File: src/rtl/contagem_regressiva_if.sv
// Command and display bundle between the game controller and the countdown timer.
// The master drives the strobes and load values; the slave returns the BCD digits and status flags.
interface contagem_regressiva_if;
  logic       tick_1s;
  logic       load;
  logic [7:0] min_in;
  logic [7:0] sec_in;
  logic       start;
  logic       pause;
  logic       defuse;
  logic [3:0] min_t;
  logic [3:0] min_u;
  logic [3:0] seg_t;
  logic [3:0] seg_u;
  logic       armed;
  logic       warning;
  logic       exploded;
  logic       defused;
  logic       beep;
  logic       load_err;

  modport master (
    output tick_1s, load, min_in, sec_in, start, pause, defuse,
    input  min_t, min_u, seg_t, seg_u, armed, warning, exploded, defused, beep, load_err
  );

  modport slave (
    input  tick_1s, load, min_in, sec_in, start, pause, defuse,
    output min_t, min_u, seg_t, seg_u, armed, warning, exploded, defused, beep, load_err
  );
endinterface

File: src/rtl/contagem_regressiva.sv
// Bomb countdown timer: MM:SS held as four BCD digits, decremented once per tick_1s while armed.
// Command priority per cycle is load > defuse > pause > start > tick_1s; all outputs are registered.
module contagem_regressiva #(
  parameter int WARN_SECS = 10,
  parameter int LOAD_MIN  = 1,
  parameter int LOAD_SEC  = 0
) (
  input  logic                  clk,
  input  logic                  reset,
  contagem_regressiva_if.slave  bus
);

  typedef enum logic [2:0] {
    ST_IDLE     = 3'd0,
    ST_ARMED    = 3'd1,
    ST_PAUSED   = 3'd2,
    ST_EXPLODED = 3'd3,
    ST_DEFUSED  = 3'd4
  } state_t;

  localparam logic [15:0] RST_TIME = {4'(LOAD_MIN / 10), 4'(LOAD_MIN % 10),
                                      4'(LOAD_SEC / 10), 4'(LOAD_SEC % 10)};
  localparam logic [6:0]  WARN_LIM = 7'(WARN_SECS);

  // A load is only legal when every nibble is a decimal digit and the seconds tens digit is 0..5.
  function automatic logic load_ok(input logic [7:0] mi, input logic [7:0] si);
    logic ok;
    ok = 1'b1;
    if (mi[7:4] > 4'd9) ok = 1'b0;
    else ok = ok;
    if (mi[3:0] > 4'd9) ok = 1'b0;
    else ok = ok;
    if (si[7:4] > 4'd5) ok = 1'b0;
    else ok = ok;
    if (si[3:0] > 4'd9) ok = 1'b0;
    else ok = ok;
    return ok;
  endfunction

  // One-second BCD decrement with the seconds/minutes borrow chain; never called at 00:00.
  function automatic logic [15:0] time_dec(input logic [15:0] t);
    logic [3:0] mt, mu, st, su;
    {mt, mu, st, su} = t;
    if (su != 4'd0) begin
      su = su - 4'd1;
    end else begin
      su = 4'd9;
      if (st != 4'd0) begin
        st = st - 4'd1;
      end else begin
        st = 4'd5;
        if (mu != 4'd0) begin
          mu = mu - 4'd1;
        end else begin
          mu = 4'd9;
          mt = mt - 4'd1;
        end
      end
    end
    return {mt, mu, st, su};
  endfunction

  state_t      state_r, state_s;
  logic [15:0] time_r, time_s;
  logic        beep_r, beep_s;
  logic        load_err_r, load_err_s;
  logic        armed_r, exploded_r, defused_r, warning_r;
  logic        warn_s;
  logic [6:0]  sec_bin_s;
  logic        active_s;

  // Next state, next digits and single-cycle pulses from the prioritised command set.
  always_comb begin
    state_s    = state_r;
    time_s     = time_r;
    beep_s     = 1'b0;
    load_err_s = 1'b0;
    active_s   = (state_r == ST_ARMED) || (state_r == ST_PAUSED);
    if (bus.load) begin
      // An invalid load still consumes the cycle: nothing lower-priority is acted on.
      if (load_ok(bus.min_in, bus.sec_in)) begin
        time_s  = {bus.min_in, bus.sec_in};
        state_s = ST_IDLE;
      end else begin
        load_err_s = 1'b1;
      end
    end else if (bus.defuse) begin
      if (active_s) state_s = ST_DEFUSED;
      else          state_s = state_r;
    end else if (bus.pause) begin
      if (state_r == ST_ARMED) state_s = ST_PAUSED;
      else                     state_s = state_r;
    end else if (bus.start) begin
      if (((state_r == ST_IDLE) || (state_r == ST_PAUSED)) && (time_r != 16'h0000)) state_s = ST_ARMED;
      else                                                                          state_s = state_r;
    end else if (bus.tick_1s && (state_r == ST_ARMED)) begin
      time_s = time_dec(time_r);
      beep_s = 1'b1;
      if (time_r == 16'h0001) state_s = ST_EXPLODED;
      else                    state_s = state_r;
    end else begin
      state_s = state_r;
    end
  end

  // Warning compare looks at the registered time so the flag trails the digits by one edge.
  always_comb begin
    sec_bin_s = 7'(time_r[7:4]) * 7'd10 + 7'(time_r[3:0]);
    warn_s    = 1'b0;
    if ((state_r == ST_ARMED) && (time_r[15:8] == 8'h00) && (sec_bin_s <= WARN_LIM)) warn_s = 1'b1;
    else                                                                             warn_s = 1'b0;
  end

  // State, digits and every output flag register.
  always_ff @(posedge clk or negedge reset) begin
    if (!reset) begin
      state_r    <= ST_IDLE;
      time_r     <= RST_TIME;
      beep_r     <= 1'b0;
      load_err_r <= 1'b0;
      armed_r    <= 1'b0;
      exploded_r <= 1'b0;
      defused_r  <= 1'b0;
      warning_r  <= 1'b0;
    end else begin
      state_r    <= state_s;
      time_r     <= time_s;
      beep_r     <= beep_s;
      load_err_r <= load_err_s;
      armed_r    <= (state_s == ST_ARMED);
      exploded_r <= (state_s == ST_EXPLODED);
      defused_r  <= (state_s == ST_DEFUSED);
      warning_r  <= warn_s;
    end
  end

  assign bus.min_t    = time_r[15:12];
  assign bus.min_u    = time_r[11:8];
  assign bus.seg_t    = time_r[7:4];
  assign bus.seg_u    = time_r[3:0];
  assign bus.armed    = armed_r;
  assign bus.warning  = warning_r;
  assign bus.exploded = exploded_r;
  assign bus.defused  = defused_r;
  assign bus.beep     = beep_r;
  assign bus.load_err = load_err_r;

endmodule

File: src/flat_wrapper.sv
// flat-port wrapper written by rule: the top's interface ports become plain ports
module contagem_regressiva_flat 
#(
  parameter int WARN_SECS = 10,
  parameter int LOAD_MIN  = 1,
  parameter int LOAD_SEC  = 0
)
  (clk, reset, bus_tick_1s, bus_load, bus_min_in, bus_sec_in, bus_start, bus_pause, bus_defuse, bus_min_t, bus_min_u, bus_seg_t, bus_seg_u, bus_armed, bus_warning, bus_exploded, bus_defused, bus_beep, bus_load_err);
  contagem_regressiva_if bus_i ();
  input  logic clk;
  input  logic reset;
  input wire logic [$bits(bus_i.tick_1s)-1:0] bus_tick_1s;
  input wire logic [$bits(bus_i.load)-1:0] bus_load;
  input wire logic [$bits(bus_i.min_in)-1:0] bus_min_in;
  input wire logic [$bits(bus_i.sec_in)-1:0] bus_sec_in;
  input wire logic [$bits(bus_i.start)-1:0] bus_start;
  input wire logic [$bits(bus_i.pause)-1:0] bus_pause;
  input wire logic [$bits(bus_i.defuse)-1:0] bus_defuse;
  output wire logic [$bits(bus_i.min_t)-1:0] bus_min_t;
  output wire logic [$bits(bus_i.min_u)-1:0] bus_min_u;
  output wire logic [$bits(bus_i.seg_t)-1:0] bus_seg_t;
  output wire logic [$bits(bus_i.seg_u)-1:0] bus_seg_u;
  output wire logic [$bits(bus_i.armed)-1:0] bus_armed;
  output wire logic [$bits(bus_i.warning)-1:0] bus_warning;
  output wire logic [$bits(bus_i.exploded)-1:0] bus_exploded;
  output wire logic [$bits(bus_i.defused)-1:0] bus_defused;
  output wire logic [$bits(bus_i.beep)-1:0] bus_beep;
  output wire logic [$bits(bus_i.load_err)-1:0] bus_load_err;
  assign bus_i.tick_1s = bus_tick_1s;
  assign bus_i.load = bus_load;
  assign bus_i.min_in = bus_min_in;
  assign bus_i.sec_in = bus_sec_in;
  assign bus_i.start = bus_start;
  assign bus_i.pause = bus_pause;
  assign bus_i.defuse = bus_defuse;
  assign bus_min_t = bus_i.min_t;
  assign bus_min_u = bus_i.min_u;
  assign bus_seg_t = bus_i.seg_t;
  assign bus_seg_u = bus_i.seg_u;
  assign bus_armed = bus_i.armed;
  assign bus_warning = bus_i.warning;
  assign bus_exploded = bus_i.exploded;
  assign bus_defused = bus_i.defused;
  assign bus_beep = bus_i.beep;
  assign bus_load_err = bus_i.load_err;
  contagem_regressiva #(.WARN_SECS(WARN_SECS), .LOAD_MIN(LOAD_MIN), .LOAD_SEC(LOAD_SEC)) u_core (.clk(clk), .reset(reset), .bus(bus_i));
endmodule
File: config.mk
export PLATFORM = asap7
export DESIGN_NAME = contagem_regressiva_flat
export DESIGN_NICKNAME = d
export VERILOG_FILES = /design/src/rtl/contagem_regressiva_if.sv /design/src/rtl/contagem_regressiva.sv /design/src/flat_wrapper.sv
export SDC_FILE = /design/constraint.sdc
export NUM_CORES = 1
export LEC_CHECK = 0
export BUFFER_PORTS_ARGS = -buffer_cell BUFx3_ASAP7_75t_R
export CAP_MARGIN = 20
export CORE_MARGIN = 0.75
export CORE_UTILIZATION = 50
export CORNER = BC
export DETAILED_ROUTE_END_ITERATION = 6
export PLACE_DENSITY = 0.72
export SYNTH_ARGS = -nofsm -noshare
export SYNTH_HDL_FRONTEND = slang
export SYNTH_SLANG_ARGS = --single-unit
File: constraint.sdc
# times in ps, capacitances in fF
create_clock -name clk -period 400 [get_ports clk]
set_clock_uncertainty 5 [all_clocks]
set_input_delay 40 -clock clk [delete_from_list [all_inputs] [get_ports clk]]
set_output_delay 40 -clock clk [all_outputs]
set_load 1 [all_outputs]
---- Word level (Yosys, flattened, before mapping) ----
Index checks and enable logic that the tools add are counted.
Widths: inputs -> output; s select.
operators by class
  add/sub/neg operators ................... 5
  $mul .................................... 1
  magnitude comparators ................... 5
  equal/unequal tests ..................... 13
  mux-type cells .......................... 38
  reduce and logical (&&, ||, !) cells .... 17
operator list
  cell                 count
  $mux 16              6
  $mux 4               9
  $mux 3               10
  $eq 16x1->1 const B  1
  $reduce_bool 16->1   1
  $sub 4x1->4 const B  4
  $mux 1               13
  $gt 4x4->1 const B   3
  $ne 2x2->1 const B   6
  $reduce_bool 4->1    3
  $logic_not 8->1      1
  $reduce_and 8->1     1
  $add 7x4->7          1
  $le 7x4->1 const B   1
  $reduce_and 7->1     1
  $eq 3x1->1 const B   2
  $eq 3x2->1 const B   2
  $mul 4x3->6 const B  1
  $reduce_and 6->1     1
  $reduce_and 5->1     1
  $gt 4x3->1 const B   1
  $logic_and 1x1->1    4
  $eq 3x3->1 const B   1
  $logic_not 3->1      1
  3 further kinds      4
word-level totals
  register bits ........................... 25
  output and inout port bits .............. 22
  word-level logic and storage cells ...... 90

---- Logic depth before layout (Yosys ltp) ----
Gate-level depths: netlist of the first run.
  depth in word-level cells ............... 9
  gate-level depth with buffers ........... 7

---- Worst setup path before layout of the first run ----
No wires, ideal clock.
  kind .................................... register to register
  from .................................... reg u_core.time_r[4]
  to ...................................... reg u_core.defused_r, in the netlist u_core.bus.defused
  library setup time ...................... 14.9 ps
  arrival time ............................ 175.6 ps
  data required time ...................... 380.1 ps
  path slack .............................. 204.5 ps
  stages on the path, launching flop included .. 8
  buffers on the path ..................... 2
  path through ............................ DFFASRHQNx1 BUFx6f AND4x1 BUFx6f AND4x1 OA21x2 AO21x2 AND4x2
on the way
  longest elaborated chain between the ends .. 8
ends and longest elaborated chain
  item                                               line                                                  RTL
  from (decl)                                        contagem_regressiva.sv:64                             logic [15:0] time_r, time_s;
  from (signal assigned)                             contagem_regressiva.sv:127                            time_r <= time_s;
  $eq 16x1->1 or $reduce_bool 16->1 (tied branches)  contagem_regressiva.sv:99, contagem_regressiva.sv:94
  $mux 3 or $logic_and 1x1->1 (tied branches)        contagem_regressiva.sv:99, contagem_regressiva.sv:94
  $mux 3 (on tied branches)                          contagem_regressiva.sv:96, contagem_regressiva.sv:94
  $mux 3 *                                           contagem_regressiva.sv:93                             end else if (bus.start) begin
  $mux 3 *                                           contagem_regressiva.sv:90                             end else if (bus.pause) begin
  $mux 3 *                                           contagem_regressiva.sv:87                             end else if (bus.defuse) begin
  $mux 3 *                                           contagem_regressiva.sv:79                             if (bus.load) begin
  $eq 3x3->1 *                                       contagem_regressiva.sv:132                            defused_r <= (state_s == ST_DEFUSED);
  to (signal assigned)                               contagem_regressiva.sv:132
  to (decl)                                          contagem_regressiva.sv:67                             logic armed_r, exploded_r, defused_r, warning_r;
Mark *: on every way between the ends. The rest lies on a longest branch, timed or not.
A chain may end at the register's enable or synchronous reset.

---- Final worst setup path of the first run ----
Same ends and word-level chain as after synthesis.

==> results.sh, run 1 <==
export IMPL_worstSetupStartpointType="flip-flop"
export IMPL_antenna_cells=0
export IMPL_critical_path_top_delay_family="simple AND/OR/NAND/NOR gates"
export IMPL_worst_setup_path_startpoint="u_core.time_r[4]"
export IMPL_critPathSlowestCell="DFFASRHQNx1"
export IMPL_m3_wire_length_um=239
export IMPL_worstRegToRegCells=5
export IMPL_first_iter_violations=37
export IMPL_hold_buffers=1
export IMPL_slew_violations=0
export IMPL_ff2ff_setup_slack_ps=172
export IMPL_clock_latency_ps=37
export IMPL_grt_max_degree=37
export IMPL_vdd_ir_drop_worst_mv=2.14
export IMPL_floorplan_die_height_um=8.64
export IMPL_yosysMostFrequentCell="INVx1"
export IMPL_grtUsageTotal_pct=8.48
export IMPL_timing_setup_tns_ps=0
export IMPL_clock_sinks=25
export IMPL_place_congestion=0.511
export IMPL_fillers=296
export IMPL_cp_data_arrival_time_ps=249
export IMPL_hold_path_class="in2async"
export IMPL_timing_final_hold_violations=0
export IMPL_worst_setup_path_end_kind="flip-flop"
export IMPL_antenna_left=0
export IMPL_leakage_nw=15.1
export IMPL_post_synth_cell_area_avg_um2=0.129
export IMPL_timing_final_crit_share_pct=57.0
export IMPL_total_power_mw=0.360
export IMPL_first_global_vias=1887
export IMPL_floorplan_die_width_um=8.64
export IMPL_cap_viol_max_count=0
export IMPL_fp_dieArea_um2=74.6
export IMPL_path_clk_slew_ps=31
export IMPL_wire_length_on_m2_um=189
export IMPL_worst_r2r_endpoint="u_core.bus.defused"
export IMPL_ctsHtreeMaxLevel=1
export IMPL_r2r_start="u_core.time_r[4]"
export IMPL_initial_utilization_pct=50.9
export IMPL_drtPass1Iterations=3
export IMPL_ctsLongestPathBuffers=2
export IMPL_syn_cell_area_um2=25.5
export IMPL_post_dp_hpwl_um=390
export IMPL_asyncSetResetFlopFracSynth_pct=100
export IMPL_ys_dominant_reg_cell="DFFASRHQNx1"
export IMPL_tritoncts_num_buffers=3
export IMPL_flow_area_growth_from_synthesis_pct=23.1
export IMPL_multiInputGateArea_um2=13.3
export IMPL_yosysTopAreaCellShare_pct=37.2
export IMPL_worst_slew_margin_rel_pct=71.3
export IMPL_max_slew_worst_pin_slew_ps=91.9
export IMPL_num_vias=2086
export IMPL_detailroute_wirelength_m4_um=53
export IMPL_timing_critical_path_depth=5
export IMPL_final_setup_viol_count=0
export IMPL_critical_path_buf_inv_count=0
export IMPL_cp_common_cell="AND4x1"
export IMPL_p_per_area_nw_per_um2=11500
export IMPL_io_buffers=44
export IMPL_final_core_utilization_pct=62.7
export IMPL_drcViolationCount=0
export IMPL_ys_ff_latch=25
export IMPL_synth_top_cells_by_count="38 x INVx1, 25 x DFFASRHQNx1, 24 x AO21x1"
export IMPL_finalWorstPathRequiredPeriod_ps=228
export IMPL_num_io_pins=45
export IMPL_postCtsResizedCells=0
export IMPL_avgRoutedWirePerCell_um=1.62
export IMPL_max_stage_delay_ps=66
export IMPL_rsz0062_at_grt="false"
export IMPL_vias_per_cell=6.69
export IMPL_layout_area_seq_um2=9.48
export IMPL_synthCells=197
export IMPL_design_core_area_um2=50.0
export IMPL_crit_type="reg2reg"
export IMPL_yosys_area_top_type="DFFASRHQNx1"
export IMPL_path_max_fanout=10
export IMPL_globalRouteOverflowTotal=0
export IMPL_cp_data_required_time_ps=421
export IMPL_post_cts_repair_setup_buffers=0
export IMPL_post_synth_main_area_contributors="DFFASRHQNx1 37%, AO21x1 8.2%, INVx1 6.5%"
export IMPL_yosysWarnings=1
export IMPL_grt_first_pass_wirelength_um=825
export IMPL_post_synth_num_cell_types=34
export IMPL_finalNetCount=284
export IMPL_rows=26
export IMPL_wl_um=506
export IMPL_cts_tree="done"
export IMPL_critical_path_cell_chain="AND4x1 -> AND4x1 -> OA21x2 -> AO21x2 -> AND4x2"
export IMPL_run_status="finished, final reports clean"
export IMPL_seq_area_frac_synth_pct=37.2
export IMPL_fraction_of_final_layout_cells_with_drive_strength_greater_than_1_pct=32.3
export IMPL_max_freq_mhz=4390
export IMPL_cts_root_buf="BUFx2"
-- sequential cells by signal, indices dropped and copies added (netlist names) --
name and flops:
u_core.bus.beep 1, u_core.bus.warning 1, u_core.bus.defused 1, u_core.bus.exploded 1, u_core.bus.armed 1, u_core.bus.load_err 1
u_core.state_r 3, u_core.time_r 16
-- report_power, final --
| group | switching, mW | internal [mW] |
|---|---|---|
| clock network | 0.0281 | 0.0135 |
| registers | 0.0434 | 0.116 |
| logic | 0.0723 | 0.0877 |
| total | 0.144 | 0.217 |
-- per-stage QoR --
step | setup WS [ps] | cells | cell area (um^2) | hold WS (ps)
after detailed placement | 171 | 307 | 31.0 | 36.7
after global placement | 172 | 307 | 31.0 | 35.9
after CTS | 174 | 312 | 31.4 | 7.56
after global routing | 166 | 312 | 31.4 | 6.25
final | 172 | 312 | 31.4 | 7.64
after floorplan | 204 | 221 | 26.5 | 9.21
-- logic make-up (layout without fill, tap and decap cells) --
logic type	after synthesis	after routing	synth area share, %
AO/OA/AOI/OAI	79	79	35.0
XOR/XNOR	1	1	0.629
adder cells (fa/ha/maj)	1	1	0.515
buffers and inverters	49	88	10.3
flip-flops	25	25	37.2
other	1	25	0.172
AND/OR/NAND/NOR	41	41	16.2
-- per-layer routing --
metal	part of all wire [%]	up-vias	global-route usage (%)
M1	-	800	-
M2	37	1105	20.0
M3	47	151	15.9
M4	10	30	2.23
M5	4.7	0	3.38
M6	0	0	0
M7	0	-	0
-- placed cells by master (no fill, tap or decap), types with 2 or more instances in the layout --
cell         count
BUFx3           44
INVx1           38
DFFASRHQNx1     25
TIEHIx1         25
AO21x1          24
OA21x2          12
AND3x1          12
AOI21x1          9
OAI21x1          9
AND4x1           7
OA211x2          7
BUFx2            5
OAI22x1          4
NAND2x1          3
AND4x2           3
AND5x1           3
AOI22x1          3
AOI211x1         3
NOR2x1           3
AND2x2           3
OA22x2           2
OR2x2            2
OR5x1            2
AO32x1           2
AO22x1           2
-- how the worst max path moves through the flow --
| stage | slack (ps) | endpoint |
|---|---|---|
| finish | 172 | u_core.bus.defused |
| CTS | 174 | u_core.bus.defused |
| floorplan | 204 | u_core.bus.defused |
| detailed placement | 171 | u_core.bus.armed |
| global route | 166 | u_core.bus.defused |
| global placement | 172 | u_core.bus.armed |
-- final cells by class --
type | instances | share of cell area [%]
well taps | 52 | 4.83
multi-input cells | 122 | 42.5
tie cells | 25 | 3.49
repair buffers | 45 | 12.5
clock buffers | 4 | 0.930
flip-flops and latches | 25 | 30.2
inverters | 39 | 5.49
Power figures use the tool's default switching activity.
==> run 2: changes to the inputs <==
==> constraint.sdc (replaced) <==
# times in ps, capacitances in fF
create_clock -name clk -period 210 [get_ports clk]
set_clock_uncertainty 5 [all_clocks]
set_input_delay 21 -clock clk [delete_from_list [all_inputs] [get_ports clk]]
set_output_delay 21 -clock clk [all_outputs]
set_load 1 [all_outputs]
==> run 2 against run 1 <==
Power increased by 110%. Die area unchanged. Setup slack got worse by 160 ps. Global-route usage increased by 0.58 points. Final cell count increased by 8.7%. Count of clock-buffer cells in the layout decreased by 1. First-iteration DRC count increased by 8.1%. Routed wire length increased by 6.5%. Sequential share of layout area decreased by 2.0 points. Critical path type unchanged.
==> results.sh, run 2 (synthesis results as in run 1) <==
export IMPL_path_max_fanout=19
export IMPL_clock_latency_ps=39
export IMPL_worst_r2r_endpoint="u_core.time_r[12]"
export IMPL_dpl_cell_count=327
export IMPL_mostFrequentLayoutCell="BUFx3"
export IMPL_worstSetupStartpointType="flip-flop"
export IMPL_vias_per_cell=6.45
export IMPL_crit_type="reg2reg"
export IMPL_worstHoldPathCells=4
export IMPL_num_vias=2188
export IMPL_ctsHtreeMaxLevel=1
export IMPL_final_setup_viol_count=0
export IMPL_fp_dieArea_um2=74.6
export IMPL_antenna_left=0
export IMPL_cap_viol_max_count=0
export IMPL_floorplan_die_height_um=8.64
export IMPL_drcViolationCount=0
export IMPL_top_signal_layer_used="M5"
export IMPL_post_dp_hpwl_um=424
export IMPL_first_global_vias=2128
export IMPL_max_flop_register="u_core.time_r"
export IMPL_finalNetCount=311
export IMPL_ctsLongestPathBuffers=2
export IMPL_slew_violations=0
export IMPL_p_per_area_nw_per_um2=22600
export IMPL_fraction_of_final_layout_cells_with_drive_strength_greater_than_1_pct=38.7
export IMPL_cts_tree="done"
export IMPL_globalRouteOverflowTotal=0
export IMPL_grtUsageTotal_pct=9.05
export IMPL_detailroute_wirelength_m4_um=49
export IMPL_place_congestion=0.521
export IMPL_worst_setup_path_end_kind="flip-flop"
export IMPL_max_freq_mhz=5000
export IMPL_cp_data_required_time_ps=231
export IMPL_m3_wire_length_um=265
export IMPL_antenna_cells=0
export IMPL_clock_sinks=25
export IMPL_finalWorstPathRequiredPeriod_ps=200
export IMPL_multiInputGateArea_um2=13.3
export IMPL_cts_root_buf="BUFx2"
export IMPL_timing_setup_tns_ps=0
export IMPL_ff2ff_setup_slack_ps=10
export IMPL_num_io_pins=45
export IMPL_hold_path_class="in2reg"
export IMPL_leakage_nw=16.9
export IMPL_grt_max_degree=26
export IMPL_cp_data_arrival_time_ps=221
export IMPL_fillers=301
export IMPL_initial_utilization_pct=50.9
export IMPL_final_instance_count_excl_fill=339
export IMPL_rsz0062_at_grt="false"
export IMPL_flip_flop_count_of_the_largest_register_all_copies_and_words_added=16
export IMPL_hold_worst_slack_ps=0.615
export IMPL_wl_um=539
export IMPL_path_clk_slew_ps=35
export IMPL_holdPathEnd="u_core.time_r[4]"
export IMPL_reg_top3="u_core.time_r: 16 flops, u_core.state_r: 3 flops"
export IMPL_max_slew_worst_pin_slew_ps=84.8
export IMPL_avgRoutedWirePerCell_um=1.59
export IMPL_tritoncts_num_buffers=3
export IMPL_wire_length_on_m2_um=202
export IMPL_worstRegToRegCells=4
export IMPL_floorplan_die_width_um=8.64
export IMPL_first_iter_violations=40
export IMPL_design_core_area_um2=50.0
export IMPL_timing_final_hold_violations=0
export IMPL_io_buffers=44
export IMPL_post_cts_repair_setup_buffers=0
export IMPL_rows=26
export IMPL_timing_final_crit_share_pct=95.2
export IMPL_hold_path_startpoint="bus_sec_in[4]"
export IMPL_r2r_start="u_core.state_r[1]"
export IMPL_run_status="finished, final reports clean"
export IMPL_layout_area_seq_um2=9.48
export IMPL_flow_area_growth_from_synthesis_pct=32.0
export IMPL_vdd_ir_drop_worst_mv=4.89
export IMPL_grt_first_pass_wirelength_um=893
export IMPL_leading_cell_types_in_the_layout_fill_and_taps_excluded="64 x BUFx3, 38 x INVx1, 25 x DFFASRHQNx1, 25 x TIEHIx1, 24 x AO21x1"
export IMPL_drtPass1Iterations=4
export IMPL_worst_slew_margin_rel_pct=73.5
-- run 2: changes by cell type in the layout (fill, tap and decap cells not counted), sizes merged --
cell / previous run / this run
INV: 39 / 40
BUF: 49 / 75
-- run 2: layout make-up --
type,count,share of cell area (%)
clock inverter,1,0.260
tie,25,3.25
timing repair buffer,72,18.4
tap,52,4.51
multi-input combinational,122,39.7
inverter,39,5.11
sequential,25,28.2
clock buffer,3,0.650
-- run 2: worst max-delay path by stage --
stage	slack [ps]	end	cells past startpoint	startpoint
after floorplan	14	u_core.bus.defused	7	u_core.time_r[4]
after global placement	22	u_core.time_r[12]	5	u_core.state_r[0]
after detailed placement	17	u_core.time_r[12]	5	u_core.state_r[0]
after CTS	12	u_core.time_r[12]	5	u_core.state_r[0]
after global routing	5	u_core.time_r[12]	4	u_core.state_r[1]
final	10	u_core.time_r[12]	4	u_core.state_r[1]
-- run 2: per-layer routing --
layer	vias up	GRT usage, %
M1	854	-
M2	1180	20.8
M3	124	18.1
M4	30	2.02
M5	0	3.15
M6	0	0
M7	-	0
-- run 2: critical path: stages (launching register included) --
cell and delay [ps]:
DFFASRHQNx1 62, AND5x2 26, AO31x2 33, NAND2x1 33, OA21x2 23
-- run 2: repair_timing --
| action | CTS | global route |
|---|---|---|
| hold buffers | 8 | 0 |
| resized for setup | 0 | 0 |
| endpoints found under the hold margin | 31 | 0 |
-- run 2: metrics by stage --
step | power [mW] | instance area, um^2 | setup slack, ps | utilization (%)
final | 0.759 | 33.6 | 9.99 | 67.2
after global routing | 0.786 | 33.6 | 5.32 | 67.2
after CTS | 0.758 | 33.6 | 12.2 | 67.2
after detailed placement | 0.676 | 32.7 | 17.4 | 65.4
after global placement | 0.674 | 32.7 | 21.7 | 65.4
after floorplan | 0.517 | 26.5 | 14.5 | -
-- run 2: power by group --
group / switching, mW / internal, mW
clock: 0.0611 / 0.0231
combinational: 0.204 / 0.220
sequential: 0.0315 / 0.220
total: 0.297 / 0.463
==> run 3: changes to the inputs <==
--- a/config.mk
+++ b/config.mk
@@ -5,6 +5,7 @@
 export SDC_FILE = /design/constraint.sdc
 export NUM_CORES = 1
 export LEC_CHECK = 0
+export ABC_CLOCK_PERIOD_IN_PS = 210
 export BUFFER_PORTS_ARGS = -buffer_cell BUFx3_ASAP7_75t_R
 export CAP_MARGIN = 20
 export CORE_MARGIN = 0.75
@@ -12,6 +13,7 @@
 export CORNER = BC
 export DETAILED_ROUTE_END_ITERATION = 6
 export PLACE_DENSITY = 0.72
+export RECOVER_POWER = 100
 export SYNTH_ARGS = -nofsm -noshare
 export SYNTH_HDL_FRONTEND = slang
 export SYNTH_SLANG_ARGS = --single-unit
==> run 3 against run 2 <==
Power fell by 3.1%. Clock power decreased by 1%. Final cell count is the same. Routed wire length is 0.19% lower.
==> results.sh, run 3 (synthesis results as in run 1) <==
export IMPL_path_clk_slew_ps=34
export IMPL_globalRouteOverflowTotal=0
export IMPL_max_freq_mhz=4980
export IMPL_path_max_fanout=19
export IMPL_finalWorstPathRequiredPeriod_ps=201
export IMPL_hold_path_class="in2reg"
export IMPL_reg_top3="u_core.time_r: 16 flops, u_core.state_r: 3 flops"
export IMPL_antenna_cells=0
export IMPL_postCtsResizedCells=0
export IMPL_finalNetCount=311
export IMPL_ctsHtreeMaxLevel=1
export IMPL_num_vias=2179
export IMPL_rows=26
export IMPL_design_core_area_um2=50.0
export IMPL_leakage_nw=16.2
export IMPL_cts_tree="done"
export IMPL_drcViolationCount=0
export IMPL_cp_data_arrival_time_ps=220
export IMPL_grtUsageTotal_pct=9.05
export IMPL_max_stage_delay_ps=47
export IMPL_worst_setup_path_end_kind="flip-flop"
export IMPL_slew_violations=0
export IMPL_final_setup_viol_count=0
export IMPL_post_cts_repair_setup_buffers=0
export IMPL_timing_final_crit_share_pct=95.6
export IMPL_floorplan_die_height_um=8.64
export IMPL_fraction_of_final_layout_cells_with_drive_strength_greater_than_1_pct=38.0
export IMPL_initial_utilization_pct=50.9
export IMPL_fillers=312
export IMPL_post_dp_hpwl_um=424
export IMPL_flow_area_growth_from_synthesis_pct=29.7
export IMPL_clock_latency_ps=38
export IMPL_grt_first_pass_wirelength_um=893
export IMPL_grt_max_degree=26
export IMPL_cts_root_buf="BUFx2"
export IMPL_ctsLongestPathBuffers=2
export IMPL_max_slew_worst_pin_slew_ps=84.6
export IMPL_critical_path_top_delay_family="simple AND/OR/NAND/NOR gates"
export IMPL_flip_flop_count_of_the_largest_register_all_copies_and_words_added=16
export IMPL_first_global_vias=2128
export IMPL_first_iter_violations=44
export IMPL_io_buffers=44
export IMPL_hold_buffers=8
export IMPL_worstSetupStartpointType="flip-flop"
export IMPL_p_per_area_nw_per_um2=22300
export IMPL_tritoncts_num_buffers=3
export IMPL_leading_cell_types_in_the_layout_fill_and_taps_excluded="38 x INVx1, 38 x BUFx3, 37 x BUFx2"
export IMPL_num_io_pins=45
export IMPL_critical_path_cell_chain="INVx1 -> AND5x1 -> AO31x2 -> NAND2x1 -> OAI22x1"
export IMPL_final_instance_count_excl_fill=339
export IMPL_critical_path_buf_inv_count=1
export IMPL_drtPass1Iterations=3
export IMPL_vdd_ir_drop_worst_mv=4.81
export IMPL_rsz0062_at_grt="false"
export IMPL_cp_data_required_time_ps=229
export IMPL_run_status="finished, final reports clean"
export IMPL_cap_viol_max_count=0
export IMPL_timing_setup_tns_ps=0
export IMPL_final_core_utilization_pct=66.1
export IMPL_wl_um=538
export IMPL_dpl_cell_count=327
export IMPL_crit_type="reg2reg"
export IMPL_avgRoutedWirePerCell_um=1.59
export IMPL_antenna_left=0
export IMPL_floorplan_die_width_um=8.64
export IMPL_vias_per_cell=6.43
export IMPL_clock_sinks=25
export IMPL_timing_final_hold_violations=0
export IMPL_place_congestion=0.521
export IMPL_fp_dieArea_um2=74.6
export IMPL_worst_slew_margin_rel_pct=73.6
export IMPL_critPathSlowestCell="DFFASRHQNx1"
export IMPL_max_flop_register="u_core.time_r"
export IMPL_total_power_mw=0.736
[run 3: cell count changes in the layout (fill, tap and decap cells not counted)]
cell / change
BUFx2: +26
BUFx3: -26
AND4x1: +1
AND4x2: -1
AND5x1: +1
AND5x2: -1
[run 3: final timing paths]
kind | startpoint | slack [ps] | end | cells past startpoint
worst max-delay path | u_core.state_r[0] | 9 | u_core.time_r[15] | 5
max in group asynchronous | reset | 152 | u_core.time_r[8] | 3
min in group asynchronous | reset | 4 | u_core.time_r[11] | 3
worst min register to register | u_core.time_r[15] | 37 | u_core.time_r[15] | 1
worst max register to register | u_core.state_r[0] | 9 | u_core.time_r[15] | 5
worst min-delay path | bus_sec_in[4] | 1 | u_core.time_r[4] | 4
[run 3: cell type report]
| class | instances | area (um^2) | area share (%) |
|---|---|---|---|
| multi-input cells | 122 | 13.2 | 39.8 |
| flip-flops and latches | 25 | 9.48 | 28.7 |
| repair buffers | 72 | 5.80 | 17.5 |
| inverters | 39 | 1.72 | 5.20 |
| well taps | 52 | 1.52 | 4.59 |
| tie cells | 25 | 1.09 | 3.31 |
| clock buffers | 3 | 0.219 | 0.661 |
| clock inverters | 1 | 0.0875 | 0.265 |
[run 3: worst register-to-register path, stage by stage, from the launching register on]
cell         delay, ps
DFFASRHQNx1         47
INVx1               15
AND5x1              37
AO31x2              41
NAND2x1             26
OAI22x1             16
[run 3: power breakdown]
part / internal [mW] / total [mW] / switching, mW
logic: 0.201 / 0.404 / 0.203
clock network: 0.0231 / 0.0831 / 0.0600
registers: 0.220 / 0.249 / 0.0291
[run 3: through the flow]
step | hold WS (ps) | setup WS [ps] | cell area [um^2]
final | 1.15 | 9.22 | 33.1
after global routing | 0.990 | 4.22 | 33.1
after CTS | 0.556 | 12.2 | 33.6
after detailed placement | 21.4 | 17.4 | 32.7
after global placement | 20.8 | 21.7 | 32.7
after floorplan | -9.79 | 14.5 | 26.5
[run 3: layer usage]
| metal | vias to the layer above | wire length [um] | track usage, % | part of all wire [%] |
|---|---|---|---|---|
| M1 | 854 | - | - | - |
| M2 | 1163 | 204 | 20.8 | 38 |
| M3 | 132 | 261 | 18.1 | 49 |
| M4 | 30 | 50 | 2.02 | 9.3 |
| M5 | 0 | 22 | 3.15 | 4.1 |
| M6 | 0 | 0 | 0 | 0 |
| M7 | - | 0 | 0 | 0 |
